[config.mk]
export PLATFORM = asap7
export DESIGN_NAME = pa_mem_arbiter
export DESIGN_NICKNAME = d
export VERILOG_FILES = /design/src/rtl/pa_pkg.sv /design/src/rtl/pa_rr_picker.sv /design/src/rtl/pa_mem_arbiter.sv
export SDC_FILE = /design/constraint.sdc
export NUM_CORES = 1
export LEC_CHECK = 0
export BUFFER_PORTS_ARGS = -buffer_cell BUFx2_ASAP7_75t_R
export CAP_MARGIN = 20
export CELL_PAD_IN_SITES_DETAIL_PLACEMENT = 2
export CELL_PAD_IN_SITES_GLOBAL_PLACEMENT = 2
export CORE_AREA = 2 2 18.1 18.3
export CORNER = TC
export CTS_BUF_LIST = BUFx4_ASAP7_75t_R
export DETAILED_ROUTE_END_ITERATION = 8
export DIE_AREA = 0 0 20.1 20.3
export HOLD_SLACK_MARGIN = 6.0
export PLACE_DENSITY = 0.84
export SYNTH_ARGS = -nofsm -noshare
export SYNTH_HDL_FRONTEND = slang
export SYNTH_SLANG_ARGS = --single-unit
[constraint.sdc]
# times in ps, capacitances in fF
create_clock -name clk_i -period 440 [get_ports clk_i]
set_input_delay 66 -clock clk_i [delete_from_list [all_inputs] [get_ports clk_i]]
set_output_delay 66 -clock clk_i [all_outputs]
set_load 0.5 [all_outputs]
[src/rtl/pa_pkg.sv]
// Shared types and constants for the PA memory arbiter slice.
// Build option: PA_MEM_ARB_RR_EN selects round-robin arbitration (default fixed priority).
package pa_pkg;

  localparam int unsigned PHY_ADDR_LEN = 32;
  localparam int unsigned XLEN         = 32;

  // Memory request payload as seen on the memory side
  typedef struct packed {
    logic                    valid;
    logic                    we;
    logic [PHY_ADDR_LEN-1:0] addr;
    logic [XLEN-1:0]         wdata;
  } mem_req_t;

  // Memory response payload
  typedef struct packed {
    logic            valid;
    logic [XLEN-1:0] rdata;
  } mem_resp_t;

  // Arbiter transaction phases
  typedef enum logic [1:0] {
    IDLE  = 2'd0,
    ISSUE = 2'd1,
    WAIT  = 2'd2
  } arb_state_t;

  // Width of a channel index; never narrower than one bit
  function automatic int unsigned idx_width(input int unsigned n);
    return (n > 1) ? $clog2(n) : 1;
  endfunction

endpackage

[src/rtl/pa_rr_picker.sv]
// Rotating priority picker: first requesting channel at or after i_start wins.
// Passing i_start = 0 gives plain lowest-index-first priority.
module pa_rr_picker
  import pa_pkg::*;
#(
  parameter int unsigned NUM_CH = 3,
  parameter int unsigned IDX_W  = idx_width(NUM_CH)
) (
  input  logic [NUM_CH-1:0] i_req,
  input  logic [IDX_W-1:0]  i_start,
  output logic [NUM_CH-1:0] o_gnt_c,
  output logic [IDX_W-1:0]  o_idx_c,
  output logic              o_any_c
);

  localparam int unsigned SUM_W = IDX_W + 1;

  logic [NUM_CH-1:0] w_req_rot;
  logic [SUM_W-1:0]  w_sum;

  // Rotate the request vector so bit 0 is the start channel
  always_comb begin
    w_req_rot = NUM_CH'({i_req, i_req} >> i_start);
  end

  // First set bit of the rotated vector wins; map it back to a channel number
  always_comb begin
    o_any_c = 1'b0;
    o_idx_c = '0;
    w_sum   = '0;
    for (int unsigned k = 0; k < NUM_CH; k++) begin
      if (!o_any_c && w_req_rot[k]) begin
        o_any_c = 1'b1;
        w_sum   = SUM_W'(i_start) + SUM_W'(k);
        if (w_sum >= SUM_W'(NUM_CH)) begin
          w_sum = w_sum - SUM_W'(NUM_CH);
        end
        o_idx_c = IDX_W'(w_sum);
      end
    end
  end

  // One-hot form of the winning channel
  always_comb begin
    o_gnt_c = '0;
    if (o_any_c) begin
      o_gnt_c = NUM_CH'(1) << o_idx_c;
    end
  end

endmodule

[src/rtl/pa_mem_arbiter.sv]
// Multi-channel arbiter in front of a single-outstanding memory port.
// Build option: PA_MEM_ARB_RR_EN enables round-robin arbitration; without it
// the lowest requesting channel always wins and no rotation pointer exists.
module pa_mem_arbiter
  import pa_pkg::*;
#(
  parameter int unsigned NUM_CH = 3,
  parameter int unsigned ADDR_W = PHY_ADDR_LEN,
  parameter int unsigned DATA_W = XLEN
) (
  input  logic                           clk_i,
  input  logic                           rstn_i,
  input  logic [NUM_CH-1:0]              ch_req_valid_i,
  input  logic [NUM_CH-1:0]              ch_req_we_i,
  input  logic [NUM_CH-1:0][ADDR_W-1:0]  ch_req_addr_i,
  input  logic [NUM_CH-1:0][DATA_W-1:0]  ch_req_wdata_i,
  output logic [NUM_CH-1:0]              ch_resp_valid_o,
  output logic [DATA_W-1:0]              ch_resp_rdata_o,
  output logic                           mem_req_valid_o,
  input  logic                           mem_req_ready_i,
  output logic                           mem_req_we_o,
  output logic [ADDR_W-1:0]              mem_req_addr_o,
  output logic [DATA_W-1:0]              mem_req_wdata_o,
  input  logic                           mem_resp_valid_i,
  input  logic [DATA_W-1:0]              mem_resp_rdata_i
);

  localparam int unsigned IDX_W = idx_width(NUM_CH);

  arb_state_t          r_state;
  arb_state_t          w_state_nxt;
  logic [IDX_W-1:0]    r_grant_idx;
  logic [IDX_W-1:0]    w_grant_idx_nxt;
  logic                r_we;
  logic                w_we_nxt;
  logic [ADDR_W-1:0]   r_addr;
  logic [ADDR_W-1:0]   w_addr_nxt;
  logic [DATA_W-1:0]   r_wdata;
  logic [DATA_W-1:0]   w_wdata_nxt;
  logic                r_req_valid;
  logic                w_req_valid_nxt;
  logic [NUM_CH-1:0]   r_resp_valid;
  logic [NUM_CH-1:0]   w_resp_valid_nxt;
  logic [DATA_W-1:0]   r_resp_rdata;
  logic [DATA_W-1:0]   w_resp_rdata_nxt;

  logic [IDX_W-1:0]    w_pick_start;
  logic [NUM_CH-1:0]   w_pick_gnt;
  logic [IDX_W-1:0]    w_pick_idx;
  logic                w_pick_any;

`ifdef PA_MEM_ARB_RR_EN
  logic [IDX_W-1:0]    r_rr_ptr;
  logic [IDX_W-1:0]    w_rr_ptr_nxt;

  // Search begins just after the most recently granted channel
  always_comb begin
    w_pick_start = r_rr_ptr;
  end
`else
  // Fixed priority: search always begins at channel 0
  always_comb begin
    w_pick_start = '0;
  end
`endif

  pa_rr_picker #(
    .NUM_CH (NUM_CH),
    .IDX_W  (IDX_W)
  ) u_picker (
    .i_req   (ch_req_valid_i),
    .i_start (w_pick_start),
    .o_gnt_c (w_pick_gnt),
    .o_idx_c (w_pick_idx),
    .o_any_c (w_pick_any)
  );

  // Next-state and registered-output logic for one transaction at a time
  always_comb begin
    w_state_nxt      = r_state;
    w_grant_idx_nxt  = r_grant_idx;
    w_we_nxt         = r_we;
    w_addr_nxt       = r_addr;
    w_wdata_nxt      = r_wdata;
    w_req_valid_nxt  = 1'b0;
    w_resp_valid_nxt = '0;
    w_resp_rdata_nxt = r_resp_rdata;
`ifdef PA_MEM_ARB_RR_EN
    w_rr_ptr_nxt     = r_rr_ptr;
`endif
    case (r_state)
      IDLE: begin
        if (w_pick_any) begin
          w_state_nxt     = ISSUE;
          w_req_valid_nxt = 1'b1;
          w_grant_idx_nxt = w_pick_idx;
          for (int unsigned c = 0; c < NUM_CH; c++) begin
            if (w_pick_gnt[c]) begin
              w_we_nxt    = ch_req_we_i[c];
              w_addr_nxt  = ch_req_addr_i[c];
              w_wdata_nxt = ch_req_wdata_i[c];
            end
          end
`ifdef PA_MEM_ARB_RR_EN
          w_rr_ptr_nxt = (w_pick_idx == IDX_W'(NUM_CH - 1)) ? '0 : w_pick_idx + IDX_W'(1);
`endif
        end
      end
      ISSUE: begin
        if (mem_req_ready_i) begin
          w_state_nxt = WAIT;
        end else begin
          w_req_valid_nxt = 1'b1;
        end
      end
      WAIT: begin
        if (mem_resp_valid_i) begin
          w_state_nxt      = IDLE;
          w_resp_valid_nxt = NUM_CH'(1) << r_grant_idx;
          w_resp_rdata_nxt = mem_resp_rdata_i;
        end
      end
      default: begin
        w_state_nxt = IDLE;
      end
    endcase
  end

  // State and payload registers with synchronous active-low reset
  always_ff @(posedge clk_i) begin
    if (!rstn_i) begin
      r_state      <= IDLE;
      r_grant_idx  <= '0;
      r_we         <= 1'b0;
      r_addr       <= '0;
      r_wdata      <= '0;
      r_req_valid  <= 1'b0;
      r_resp_valid <= '0;
      r_resp_rdata <= '0;
`ifdef PA_MEM_ARB_RR_EN
      r_rr_ptr     <= '0;
`endif
    end else begin
      r_state      <= w_state_nxt;
      r_grant_idx  <= w_grant_idx_nxt;
      r_we         <= w_we_nxt;
      r_addr       <= w_addr_nxt;
      r_wdata      <= w_wdata_nxt;
      r_req_valid  <= w_req_valid_nxt;
      r_resp_valid <= w_resp_valid_nxt;
      r_resp_rdata <= w_resp_rdata_nxt;
`ifdef PA_MEM_ARB_RR_EN
      r_rr_ptr     <= w_rr_ptr_nxt;
`endif
    end
  end

  assign mem_req_valid_o = r_req_valid;
  assign mem_req_we_o    = r_we;
  assign mem_req_addr_o  = r_addr;
  assign mem_req_wdata_o = r_wdata;
  assign ch_resp_valid_o = r_resp_valid;
  assign ch_resp_rdata_o = r_resp_rdata;

endmodule

* Word level (Yosys, flattened, before mapping)
Cells that the tools add are included.
Storage, ports and cells: register bits after elaboration 105, input bits 234, output and inout port bits 101, logic and storage cells 48
Cells by class: equality and inequality tests 5, shift-type cells 2, mux-type cells 22, reductions and logical operators 11
Operator list (number):
- 2-to-1 mux 32 bit | 6
- 2-to-1 mux 1 bit | 9
- AND reduction 3 bit | 3
- 2-to-1 mux 2 bit | 4
- case mux 2 bit (3 select lines) | 1
- << shifter 1 x 2 -> 3 bit (first input constant) | 2
- inequality test 2 bit (second input constant) | 2
- AND reduction 2 bit | 2
- 2-to-1 mux 3 bit | 1
- nonzero test 3 bit | 1
- == test 2 x 1 -> 1 bit (second input constant) | 1
- == test 2 bit (second input constant) | 1
- logical AND 1 bit | 2
- logical NOT 1 bit | 2
- logical NOT 2 bit | 1
- inequality test 2 x 1 -> 1 bit (second input constant) | 1
- case mux 1 bit (2 select lines) | 1

* Depth between registers and ports, before layout
Gate-level depths: netlist (run 1).
depth in word-level cells 12, gate-level depth with buffers 6, mapped depth without buffers 4

* Modules after synthesis
From an unflattened synthesis (run 1), not the netlist that was laid out.
Unflattened totals: cells, all modules 769, area total of the unflattened synthesis 94.391 sq um
Modules (own cells, without submodules):
- pa_mem_arbiter | times used 1, cells an instance 754, area each 92.904 sq um, sequential area each 30.618 sq um
- pa_rr_picker | times used 1, cells an instance 15, area each 1.487 sq um, sequential area each 0.000 sq um

* Worst setup path before layout (run 1)
OpenSTA, ideal clock, no wires.
path type register to register, start point reg r_state[1], end point reg r_addr[15], in the netlist mem_req_addr_o[15], setup time 20.1 ps, arrival 202.6 ps, data required time 419.9 ps, path slack 217.2 ps, stages on the path, launching flop included 7, buffers on the path 3, period minus slack after synthesis 222.8 ps, path through DFFHQNx1 > NAND2x1 > AO21x1 > BUFx6f > BUFx4f > BUFx2 > OA211x2
On the way: word-level cells in the longest chain between the ends 2
RTL lines:
- start: declaration | RTL line pa_mem_arbiter.sv:30 | arb_state_t r_state;
- start signal: assignment | RTL line pa_mem_arbiter.sv:144 | r_state <= w_state_nxt;
- logical NOT 2 bit | RTL line pa_mem_arbiter.sv:91 | case (r_state)
- AND reduction 3 bit (no line)
- end signal: assignment | RTL line pa_mem_arbiter.sv:147 | r_addr <= w_addr_nxt;
- end: declaration | RTL line pa_mem_arbiter.sv:36 | logic [ADDR_W-1:0] r_addr;
No other way between the ends. A chain may end at the register's enable or synchronous reset.

* Worst setup path after layout (run 1)
start point reg r_state[0], end point reg r_addr[2], in the netlist mem_req_addr_o[2]
Same word-level chain as after synthesis.

==> results by group, run 1 <==
Outcome
  – Outcome: finished, final reports clean

Min path
  – Hold Crit Start: mem_req_ready_i
  – Hold Path Depth: 3
  – Hold-critical path endpoint: mem_req_valid_o$_SDFF_PN0_
  – Hold Path Class: input port to flip-flop

Synthesis
  – Share of the synthesized area in the top cell type: 41.3%
  – Largest area contributor in the netlist: DFFHQNx1
  – Adder-cell share of the synthesized area: 0%
  – Synth Register Bits: 105
  – Avg Cell Area, Syn: 0.135 um2
  – Complex-gate fraction of the synthesized area: 31.6%
  – Yosys Warn Count: 1
  – Synth Cell Area: about 74 um2
  – XOR/XNOR share of the synthesized area: 0%
  – Simple-gate share of the synthesized area: a little over an eighth
  – Sequential area share after synthesis: between 40% and 50%
  – Netlist cell types: 24
  – Net Count, Synth: roughly 780
  – Top cells by area, synth: DFFHQNx1 (41%), OA211x2 (15%), AO222x2 (15%)
  – Mapped Cells: around 550
  – Main combinational cell family by area after synthesis: compound AO/OA/AOI/OAI gates

Placed design
  – IO Port Bufs: around 330
  – Routability cong.: roughly 0.55
  – HPWL Detailed: around 2.2 mm

Timing
  – Worst slew pin tran: about 170 ps
  – Setup violators final: 0
  – Period utilization: 67.5%
  – Hold WS: between 20 and 30 ps
  – Slew Limit Fails: 0
  – Fmax: 3.37 GHz
  – Clock skew: ~4.7 ps
  – Slew HR: 45.8%
  – Final Critical Period: 297 ps
  – Setup tns final: 0 ps
  – Final Hold Fails: 0
  – RSZ-0062 raised after global routing: false

Route
  – WL M2: around 930 um
  – Vias/cell: between 6 and 7
  – WL per Instance: between 2 and 3 um
  – Vias: slightly below 7k
  – DRC: 0
  – M4 Wirelength: 460 um
  – First-pass DRT Iterations: 4
  – DRT iter0 DRCs: around 130
  – M3 routed WL: between 1 and 1.5 mm
  – Post-route ant nets: 0
  – Routed wire length: between 2 and 3 mm

Power
  – Combinational Power Share: between 20% and 30%
  – Static Leak: 85.9 nW
  – PD cells: between 6000 and 7000 nW/um2
  – Int Power: 0.479 mW
  – Switching share of power: between 20 and 30%
  – Total power: between 0.6 and 0.7 mW
  – Maximum VDD drop: 2290 uV
  – Clk pwr share: ~22%
  – Sequential share of power: 49.8%
  – Net Switching: between 0.15 and 0.2 mW

Die
  – Initial core utilization: 29.0%
  – Die height: between 20 and 25 um
  – Die Wd: around 20 um
  – Total die area: approximately 410 um2
  – Standard-cell rows: 59
  – Total core area: between 200 and 300 um2
  – # IOs: 335

Setup path
  – FF-to-FF setup slack: 143 ps
  – Top cell by count, worst path: NAND2x1
  – CP max stage delay: between 70 and 80 ps
  – R2R Path End: mem_req_addr_o[2]$_SDFFE_PN0P_
  – Crit end category: flip-flop
  – Worst R2R Path Depth: 5
  – Buffer and inverter count on the worst path: 1
  – CP max-delay cell: DFFHQNx1
  – Worst setup SP type: flip-flop
  – Worst Path Arrival: about 350 ps
  – Worst EP required: approximately 490 ps
  – CP max FO: 38
  – Critical path class: flip-flop to flip-flop
  – Crit path cell chain: NAND2x1, AO21x2, BUFx3, NAND2x1, OA211x2
  – Family with the most delay on the worst path: compound AO/OA/AOI/OAI gates
  – Worst R2R Start: r_state[0]$_SDFFE_PN0P_

Layout
  – Antenna cells: 0
  – Share of cells above drive strength 1: roughly two thirds
  – Most frequent cells in the layout: BUFx2 (334), INVx1 (108), DFFHQNx1 (105), OA211x2 (97), NAND2x1 (66)
  – Filler instances: around 1.6k
  – P&R area growth vs syn: 34.0%
  – Final nets: around 1.1k
  – Commonest non-fill, non-tap cell in the layout: BUFx2
  – Post-layout util: 38.9%

CTS
  – CTS resizes: 0
  – Total setup buffers inserted after CTS: 0
  – Clock Sink Count: 105
  – Clock Tree Root: BUFx4
  – Hold-fix buffers, CTS: 0
  – Worst-case clock buffer depth: 2
  – Clock latency on the worst-skew pair: roughly 68 ps
  – CTS Buf Count: 9
  – Clk slew on worst S/H paths: 30 ps
  – H-tree depth: 3
  – CTS tree: built

Global routing
  – Total grt overflow: 0
  – Vias in the first global route: ~6.8k
  – First-pass GRT wire length: ~4.0 mm
  – GRT Util Overall: 7.92%
  – Largest net degree at the start of global routing: 67

Flow run
  – Max-cap violations: 0
-- stage by stage --
step,cell area [um2],worst slack [ps],std cells
final,99.3,143,972
after CTS,99.3,142,972
after detailed placement,97.5,129,956
after global placement,97.5,133,956
after global routing,99.3,125,972
after floorplan,74.1,217,548
-- state kept, by name, indices dropped and copies added, names as in the netlist --
name	count
mem_req_we_o	1
r_state	2
ch_resp_valid_o	3
mem_req_valid_o	1
mem_req_wdata_o	32
ch_resp_rdata_o	32
r_grant_idx	2
mem_req_addr_o	32
-- layout make-up --
type,count,area (um2),share of cell area (%)
well taps,118,3.44,3.46
repair buffers,343,25.2,25.4
inverters,109,4.78,4.82
clock buffers,11,1.12,1.13
multi-input cells,281,33.5,33.7
flip-flops and latches,105,30.6,30.8
clock inverters,5,0.685,0.690
-- worst max path at each step --
stage	from	cells past startpoint	endpoint	slack [ps]
3_3_place_gp	ch_req_valid_i[1]	5	mem_req_wdata_o[10]$_SDFFE_PN0P_	133
3_5_place_dp	ch_req_valid_i[1]	5	mem_req_wdata_o[8]$_SDFFE_PN0P_	129
5_1_grt	r_state[0]$_SDFFE_PN0P_	5	mem_req_addr_o[2]$_SDFFE_PN0P_	125
4_1_cts	r_state[0]$_SDFFE_PN0P_	5	mem_req_wdata_o[19]$_SDFFE_PN0P_	142
6_report	r_state[0]$_SDFFE_PN0P_	5	mem_req_addr_o[2]$_SDFFE_PN0P_	143
2_1_floorplan	r_state[1]$_SDFFE_PN0P_	6	mem_req_addr_o[15]$_SDFFE_PN0P_	217
-- kinds of logic (layout without fill, tap and decap cells) --
family | Yosys count | after routing
DFF | 105 | 105
AOI/OAI and AO/OA | 169 | 169
and+or+nand+nor | 112 | 112
buffers and inverters | 162 | 468
-- power groups by stage --
stage,registers [mW],clock network (mW),logic [mW]
floorplan,0.347,0,0.120
global placement,0.349,0,0.188
detailed placement,0.349,0,0.190
CTS,0.337,0.157,0.191
global route,0.339,0.165,0.200
finish,0.337,0.152,0.188
-- Yosys cell counts --
| master | number |
|---|---|
| AND2x2 | 2 |
| AND2x4 | 2 |
| AND3x1 | 4 |
| AND4x1 | 3 |
| AO21x1 | 1 |
| AO221x1 | 1 |
| AO222x2 | 64 |
| AO32x1 | 2 |
| AOI21x1 | 2 |
| BUFx12f | 2 |
| BUFx2 | 28 |
| BUFx3 | 6 |
| BUFx4f | 10 |
| BUFx6f | 7 |
| DFFHQNx1 | 105 |
| INVx1 | 108 |
| INVx2 | 1 |
| NAND2x1 | 66 |
| NOR2x2 | 1 |
| OA211x2 | 97 |
| OA21x2 | 1 |
| OAI21x1 | 1 |
| OR2x2 | 32 |
| OR3x1 | 2 |
-- routing by layer --
layer / vias up / share of wire, % / GRT usage (%)
M7: - / 0 / 0
M6: 0 / 0 / 0
M5: 2 / 11 / 4.97
M4: 212 / 17 / 6.60
M3: 497 / 39 / 13.4
M2: 3507 / 33 / 14.7
M1: 2563 / - / -
-- worst register-to-register path: stages (launching register included) --
cell and delay [ps]:
DFFHQNx1 77, NAND2x1 19, AO21x2 56, BUFx3 67, NAND2x1 35, OA211x2 29
Note: power is estimated with default switching activity, not from simulation.
==> run 2: changes to the inputs <==
--- a/config.mk
+++ b/config.mk
@@ -9,13 +9,13 @@
 export CAP_MARGIN = 20
 export CELL_PAD_IN_SITES_DETAIL_PLACEMENT = 2
 export CELL_PAD_IN_SITES_GLOBAL_PLACEMENT = 2
-export CORE_AREA = 2 2 18.1 18.3
+export CORE_AREA = 2 2 18.7 18.9
 export CORNER = TC
 export CTS_BUF_LIST = BUFx4_ASAP7_75t_R
 export DETAILED_ROUTE_END_ITERATION = 8
-export DIE_AREA = 0 0 20.1 20.3
+export DIE_AREA = 0 0 20.7 20.9
 export HOLD_SLACK_MARGIN = 6.0
-export PLACE_DENSITY = 0.84
+export PLACE_DENSITY = 0.79
 export SYNTH_ARGS = -nofsm -noshare
 export SYNTH_HDL_FRONTEND = slang
 export SYNTH_SLANG_ARGS = --single-unit
==> constraint.sdc (replaced) <==
# times in ps, capacitances in fF
create_clock -name clk_i -period 290 [get_ports clk_i]
set_input_delay 43.5 -clock clk_i [delete_from_list [all_inputs] [get_ports clk_i]]
set_output_delay 43.5 -clock clk_i [all_outputs]
set_load 0.5 [all_outputs]
==> results by group, run 2 (synthesis gave the netlist of run 1 again) <==
Outcome
  – Outcome: finished, final reports clean

CTS
  – CTS tree: built
  – Clk slew on worst S/H paths: 32 ps (+2 ps)
  – CTS resizes: 0 (unchanged)
  – Hold-fix buffers, CTS: 1 (+1)
  – Worst-case clock buffer depth: 2 (unchanged)
  – Total setup buffers inserted after CTS: 0 (unchanged)
  – H-tree depth: 3 (unchanged)
  – CTS Buf Count: 9 (unchanged)
  – Clock Sink Count: 105 (unchanged)
  – Clock Tree Root: BUFx4
  – Clock latency on the worst-skew pair: 67 ps (about the same)

Timing
  – Fmax: 3.65 GHz (+8.3%)
  – Period utilization: 94.5% (+27 points)
  – Worst slew pin tran: 148 ps (-25.8 ps)
  – Final Hold Fails: 0 (unchanged)
  – Setup tns final: 0 ps (unchanged)
  – Clock skew: 3.90 ps (-0.793 ps)
  – Setup violators final: 0 (unchanged)
  – Final Critical Period: 274 ps (-22.8 ps)
  – RSZ-0062 raised after global routing: false
  – Hold WS: 21.1 ps (-8.00 ps)
  – Slew HR: 53.9% (+8.1 points)
  – Slew Limit Fails: 0 (unchanged)

Global routing
  – Largest net degree at the start of global routing: 85 (+27%)
  – Vias in the first global route: 6599 (-2.4%)
  – Total grt overflow: 0 (unchanged)
  – GRT Util Overall: 7.55% (-0.37 points)
  – First-pass GRT wire length: 4.05 mm (+0.62%)

Setup path
  – Worst setup SP type: flip-flop
  – R2R Path End: mem_req_addr_o[30]$_SDFFE_PN0P_
  – CP max-delay cell: DFFHQNx1
  – Crit end category: flip-flop
  – CP max stage delay: 77 ps (about the same)
  – Worst R2R Path Depth: 5 (unchanged)
  – Worst Setup EP: mem_req_addr_o[30]$_SDFFE_PN0P_
  – Worst EP required: 345 ps (-150 ps)
  – Crit path cell chain: NAND2x1, AO21x2, BUFx24, NAND2x1, OA211x2
  – Critical path class: flip-flop to flip-flop
  – Worst Path Arrival: 329 ps (-23 ps)
  – FF-to-FF setup slack: 16 ps (-127 ps)
  – CP max FO: 84 (+120%)
  – Crit. Startpoint: r_state[0]$_SDFFE_PN0P_
  – Worst R2R Start: r_state[0]$_SDFFE_PN0P_
  – Top cell by count, worst path: NAND2x1

Layout
  – Final nets: 1087 (+0.37%)
  – Fin cells: 982 (+1.0%)
  – Commonest non-fill, non-tap cell in the layout: BUFx2
  – Filler instances: 1730 (+6.3%)
  – Antenna cells: 0 (unchanged)
  – Share of cells above drive strength 1: 65.7% (+0.16 points)
  – Most frequent cells in the layout: BUFx2 (335), INVx1 (108), DFFHQNx1 (105), OA211x2 (97), NAND2x1 (66)
  – P&R area growth vs syn: 36.1%

Route
  – Post-route ant nets: 0 (unchanged)
  – WL per Instance: 2.84 um (-0.84%)
  – Vias: 6644 (-2.0%)
  – First-pass DRT Iterations: 3 (-1)
  – M3 routed WL: 1.10 mm (+0.64%)
  – M4 Wirelength: 419 um (-8.9%)
  – DRC: 0 (unchanged)
  – DRT iter0 DRCs: 149 (+17%)
  – WL M2: 933 um (+0.54%)
  – Routed wire length: 2.79 mm (+0.18%)
  – Vias/cell: 6.77 (-3.0%)

Die
  – Die height: 20.9 um (+3.0%)
  – Total die area: 433 um2 (+6.0%)
  – Initial core utilization: 26.6% (-2.4 points)
  – # IOs: 335 (unchanged)
  – Standard-cell rows: 62 (+5.1%)
  – Die Wd: 20.7 um (+3.0%)
  – Total core area: 278 um2 (+9.0%)

Placed design
  – Post-Place Cells: 965 (+0.94%)
  – IO Port Bufs: 334 (unchanged)
  – Routability cong.: 0.550 (-0.69%)
  – HPWL Detailed: 2.24 mm (-0.44%)

Min path
  – Hold Path Depth: 4 (+1)
  – Hold Crit Start: mem_req_ready_i
  – Hold Path Class: input port to flip-flop

Power
  – Total power: 1.03 mW (+53%)
  – Maximum VDD drop: 3030 uV (+32%)
  – Static Leak: 88.1 nW (+2.5%)
  – PD cells: 10300 nW/um2 (+50%)

Flow run
  – Max-cap violations: 0 (unchanged)
-- run 2: worst max-delay path: cells and delay by family (launching register included) --
| kind | cells | cell delay (ps) |
|---|---|---|
| flops | 1 | 77 |
| buf+inv | 1 | 31 |
| compound gates | 2 | 64 |
| simple gates | 2 | 44 |
-- run 2: area by class of cell --
cell class | instances | area, um2 | share of cell area [%]
Multi-Input combinational cell | 281 | 33.5 | 33.2
Timing Repair Buffer | 347 | 26.3 | 26.1
Clock inverter | 7 | 1.11 | 1.10
Clock buffer | 9 | 0.919 | 0.911
Tap cell | 124 | 3.62 | 3.59
Sequential cell | 105 | 30.6 | 30.4
Inverter | 109 | 4.78 | 4.74
-- run 2: per-layer routing --
layer  track usage (%)  share of wire [%]  vias up
M2                13.5                 33     3393
M6                   0                  0        0
M5                5.13                 12        0
M7                   0                  0        -
M1                   -                  -     2571
M3                13.0                 40      456
M4                6.23                 15      224
-- run 2: worst min path at each step --
stage                                          endpoint
after floorplan           ch_resp_valid_o[1]$_SDFF_PP0_
after global routing            r_state[1]$_SDFFE_PN0P_
after global placement    ch_resp_valid_o[1]$_SDFF_PP0_
after CTS                       r_state[1]$_SDFFE_PN0P_
final                           r_state[0]$_SDFFE_PN0P_
after detailed placement  ch_resp_valid_o[1]$_SDFF_PP0_
-- run 2: report_power, final --
group          switching, mW  total, mW  internal, mW
Combinational          0.122      0.292         0.170
Clock                  0.160      0.230        0.0707
Sequential            0.0271      0.511         0.484
Total                  0.308       1.03         0.725
-- run 2: metrics by stage --
stage | setup slack [ps] | util, % | instance area [um2]
6_report | 16.0 | 36.2 | 101
5_1_grt | 10.3 | 36.2 | 101
4_1_cts | 43.8 | 36.2 | 101
3_5_place_dp | 48.0 | 35.5 | 98.8
3_3_place_gp | 50.2 | 35.5 | 98.8
2_1_floorplan | 67.2 | - | 74.1
==> run 3: changes to the inputs <==
--- a/config.mk
+++ b/config.mk
@@ -7,15 +7,15 @@
 export LEC_CHECK = 0
 export BUFFER_PORTS_ARGS = -buffer_cell BUFx2_ASAP7_75t_R
 export CAP_MARGIN = 20
-export CELL_PAD_IN_SITES_DETAIL_PLACEMENT = 2
-export CELL_PAD_IN_SITES_GLOBAL_PLACEMENT = 2
-export CORE_AREA = 2 2 18.7 18.9
+export CELL_PAD_IN_SITES_DETAIL_PLACEMENT = 1
+export CELL_PAD_IN_SITES_GLOBAL_PLACEMENT = 1
+export CORE_AREA = 2 2 16.7 16.9
 export CORNER = TC
 export CTS_BUF_LIST = BUFx4_ASAP7_75t_R
 export DETAILED_ROUTE_END_ITERATION = 8
-export DIE_AREA = 0 0 20.7 20.9
+export DIE_AREA = 0 0 18.7 18.9
 export HOLD_SLACK_MARGIN = 6.0
-export PLACE_DENSITY = 0.79
+export PLACE_DENSITY = 0.8
 export SYNTH_ARGS = -nofsm -noshare
 export SYNTH_HDL_FRONTEND = slang
 export SYNTH_SLANG_ARGS = --single-unit
==> results by group, run 3 (synthesis gave the netlist of run 1 again) <==
Outcome
  – Outcome: finished, final reports clean

Global routing
  – Largest net degree at the start of global routing: 105 (+24%)
  – First-pass GRT wire length: 3.76 mm (-7.1%)
  – Total grt overflow: 0 (unchanged)
  – GRT Util Overall: 8.60% (+1.0 points)
  – Vias in the first global route: 6540 (-0.89%)

Setup path
  – Worst Path Arrival: 329 ps (about the same)
  – Worst setup SP type: flip-flop
  – Worst EP required: 344 ps (about the same)
  – Critical path class: flip-flop to flip-flop
  – CP max FO: 80 (-4.8%)
  – Crit end category: flip-flop

Timing
  – Clock skew: 4.41 ps (+0.512 ps)
  – Period utilization: 94.7% (+0.23 points)
  – Setup violators final: 0 (unchanged)
  – Final Critical Period: 275 ps (+0.654 ps)
  – Setup tns final: 0 ps (unchanged)
  – Hold WS: 22.6 ps (+1.55 ps)
  – Final Hold Fails: 0 (unchanged)
  – Slew HR: 51.8% (-2.1 points)
  – RSZ-0062 raised after global routing: false
  – Fmax: 3.64 GHz (-0.24%)
  – Worst slew pin tran: 154 ps (+6.58 ps)
  – Slew Limit Fails: 0 (unchanged)

Die
  – Die height: 18.9 um (-9.6%)
  – Total die area: 353 um2 (-18%)
  – Die Wd: 18.7 um (-9.7%)
  – Initial core utilization: 34.7% (+8.1 points)
  – Standard-cell rows: 54 (-13%)
  – # IOs: 335 (unchanged)
  – Total core area: 213 um2 (-23%)

Route
  – WL per Instance: 2.73 um (-3.9%)
  – M3 routed WL: 997 um (-9.5%)
  – Routed wire length: 2.63 mm (-5.7%)
  – First-pass DRT Iterations: 3 (unchanged)
  – Post-route ant nets: 0 (unchanged)
  – Vias/cell: 6.98 (+3.2%)
  – DRC: 0 (unchanged)
  – DRT iter0 DRCs: 164 (+10%)
  – WL M2: 859 um (-7.9%)
  – Vias: 6728 (+1.3%)
  – M4 Wirelength: 421 um (+0.48%)

CTS
  – Clock latency on the worst-skew pair: 67 ps (about the same)
  – Clock Sink Count: 105 (unchanged)
  – Total setup buffers inserted after CTS: 0 (unchanged)
  – Clock Tree Root: BUFx4
  – CTS Buf Count: 9 (unchanged)
  – Worst-case clock buffer depth: 2 (unchanged)
  – Clk slew on worst S/H paths: 30 ps (-2 ps)
  – CTS tree: built
  – H-tree depth: 3 (unchanged)

Layout
  – Area of the multi-input gates: 33.5 um2 (unchanged)
  – P&R area growth vs syn: 33.9%
  – Register area: 30.6 um2 (unchanged)
  – Commonest non-fill, non-tap cell in the layout: BUFx2
  – Most frequent cells in the layout: BUFx2 (335), INVx1 (108), DFFHQNx1 (105), OA211x2 (97), NAND2x1 (66)
  – Final nets: 1086 (-0.092%)
  – Filler instances: 1484 (-14%)
  – Share of cells above drive strength 1: 65.7% (-0.080 points)
  – Antenna cells: 0 (unchanged)

Power
  – Switching share of power: 28.4% (-1.4 points)
  – Sequential share of power: 50.6% (+1.1 points)
  – PD cells: 10200 nW/um2 (-0.61%)
  – Static Leak: 86.9 nW (-1.4%)
  – Net Switching: 0.287 mW (-6.9%)
  – Clk pwr share: 21.2% (-1.1 points)
  – Int Power: 0.724 mW (-0.18%)
  – Combinational Power Share: 28.2% (about the same)
  – Maximum VDD drop: 2750 uV (-9.2%)

Placed design
  – IO Port Bufs: 334 (unchanged)
  – HPWL Detailed: 2.07 mm (-7.5%)
  – Routability cong.: 0.564 (+2.7%)

Flow run
  – Max-cap violations: 0 (unchanged)

Min path
  – Hold Path Class: input port to flip-flop
## run 3: cell count changes in the layout (fill, tap and decap cells not counted)
cell          change
BUFx3             +1
INVx2             +1
INVx6             -1
CKINVDCx6p67      -2
BUFx4             +2
INVx4             -1
BUFx24            -1
BUFx6f            -1
## run 3: metal layers
| metal | part of all wire, % | track usage, % | vias to the layer above |
|---|---|---|---|
| M7 | 0 | 0 | - |
| M6 | 0 | 0 | 0 |
| M5 | 13 | 7.25 | 0 |
| M4 | 16 | 6.24 | 221 |
| M3 | 38 | 13.9 | 552 |
| M2 | 33 | 16.0 | 3387 |
| M1 | - | - | 2568 |
## run 3: what timing repair did
| action | in CTS | in global routing |
|---|---|---|
| hold endpoints to repair | 2 | 0 |
| hold buffers | 1 | 0 |
| resized for setup | 0 | 0 |
## run 3: per-stage QoR
step / setup WS [ps] / utilization (%) / area, um2 / std cells / power [mW]
floorplan: 67.2 / - / 74.1 / 548 / 0.709
global placement: 38.2 / 45.8 / 97.8 / 948 / 0.815
detailed placement: 35.2 / 45.8 / 97.8 / 948 / 0.817
CTS: 35.5 / 46.5 / 99.2 / 964 / 1.02
global route: 13.6 / 46.5 / 99.2 / 964 / 1.05
finish: 15.3 / 46.5 / 99.2 / 964 / 1.01
## run 3: power groups by stage
| stage | clock network, mW | registers [mW] | logic, mW |
|---|---|---|---|
| 2_1_floorplan | 0 | 0.527 | 0.181 |
| 3_3_place_gp | 0 | 0.530 | 0.285 |
| 3_5_place_dp | 0 | 0.530 | 0.287 |
| 4_1_cts | 0.219 | 0.512 | 0.289 |
| 5_1_grt | 0.231 | 0.514 | 0.302 |
| 6_report | 0.214 | 0.512 | 0.285 |
## run 3: cell type report
| type | instances | area share (%) |
|---|---|---|
| clock buffers | 11 | 1.13 |
| clock inverters | 4 | 0.264 |
| inverters | 109 | 4.82 |
| multi-input cells | 281 | 33.7 |
| flip-flops and latches | 105 | 30.9 |
| well taps | 108 | 3.17 |
| repair buffers | 346 | 26.0 |
## run 3: path summary, 6_finish.rpt
path              slack [ps]                          endpoint  cells past startpoint                   startpoint
setup reg to reg          15  mem_req_wdata_o[23]$_SDFFE_PN0P_                      5      r_state[0]$_SDFFE_PN0P_
hold reg to reg           56     ch_resp_valid_o[1]$_SDFF_PP0_                      1  r_grant_idx[1]$_SDFFE_PN0P_
setup / recovery          15  mem_req_wdata_o[23]$_SDFFE_PN0P_                      5      r_state[0]$_SDFFE_PN0P_
hold / removal            23           r_state[1]$_SDFFE_PN0P_                      4             mem_resp_valid_i
## run 3: critical path, cell delays in order, from the launching register on
cell and delay [ps]:
DFFHQNx1 76, NAND2x1 19, AO21x2 32, BUFx10 39
NAND2x1 29, OA211x2 31
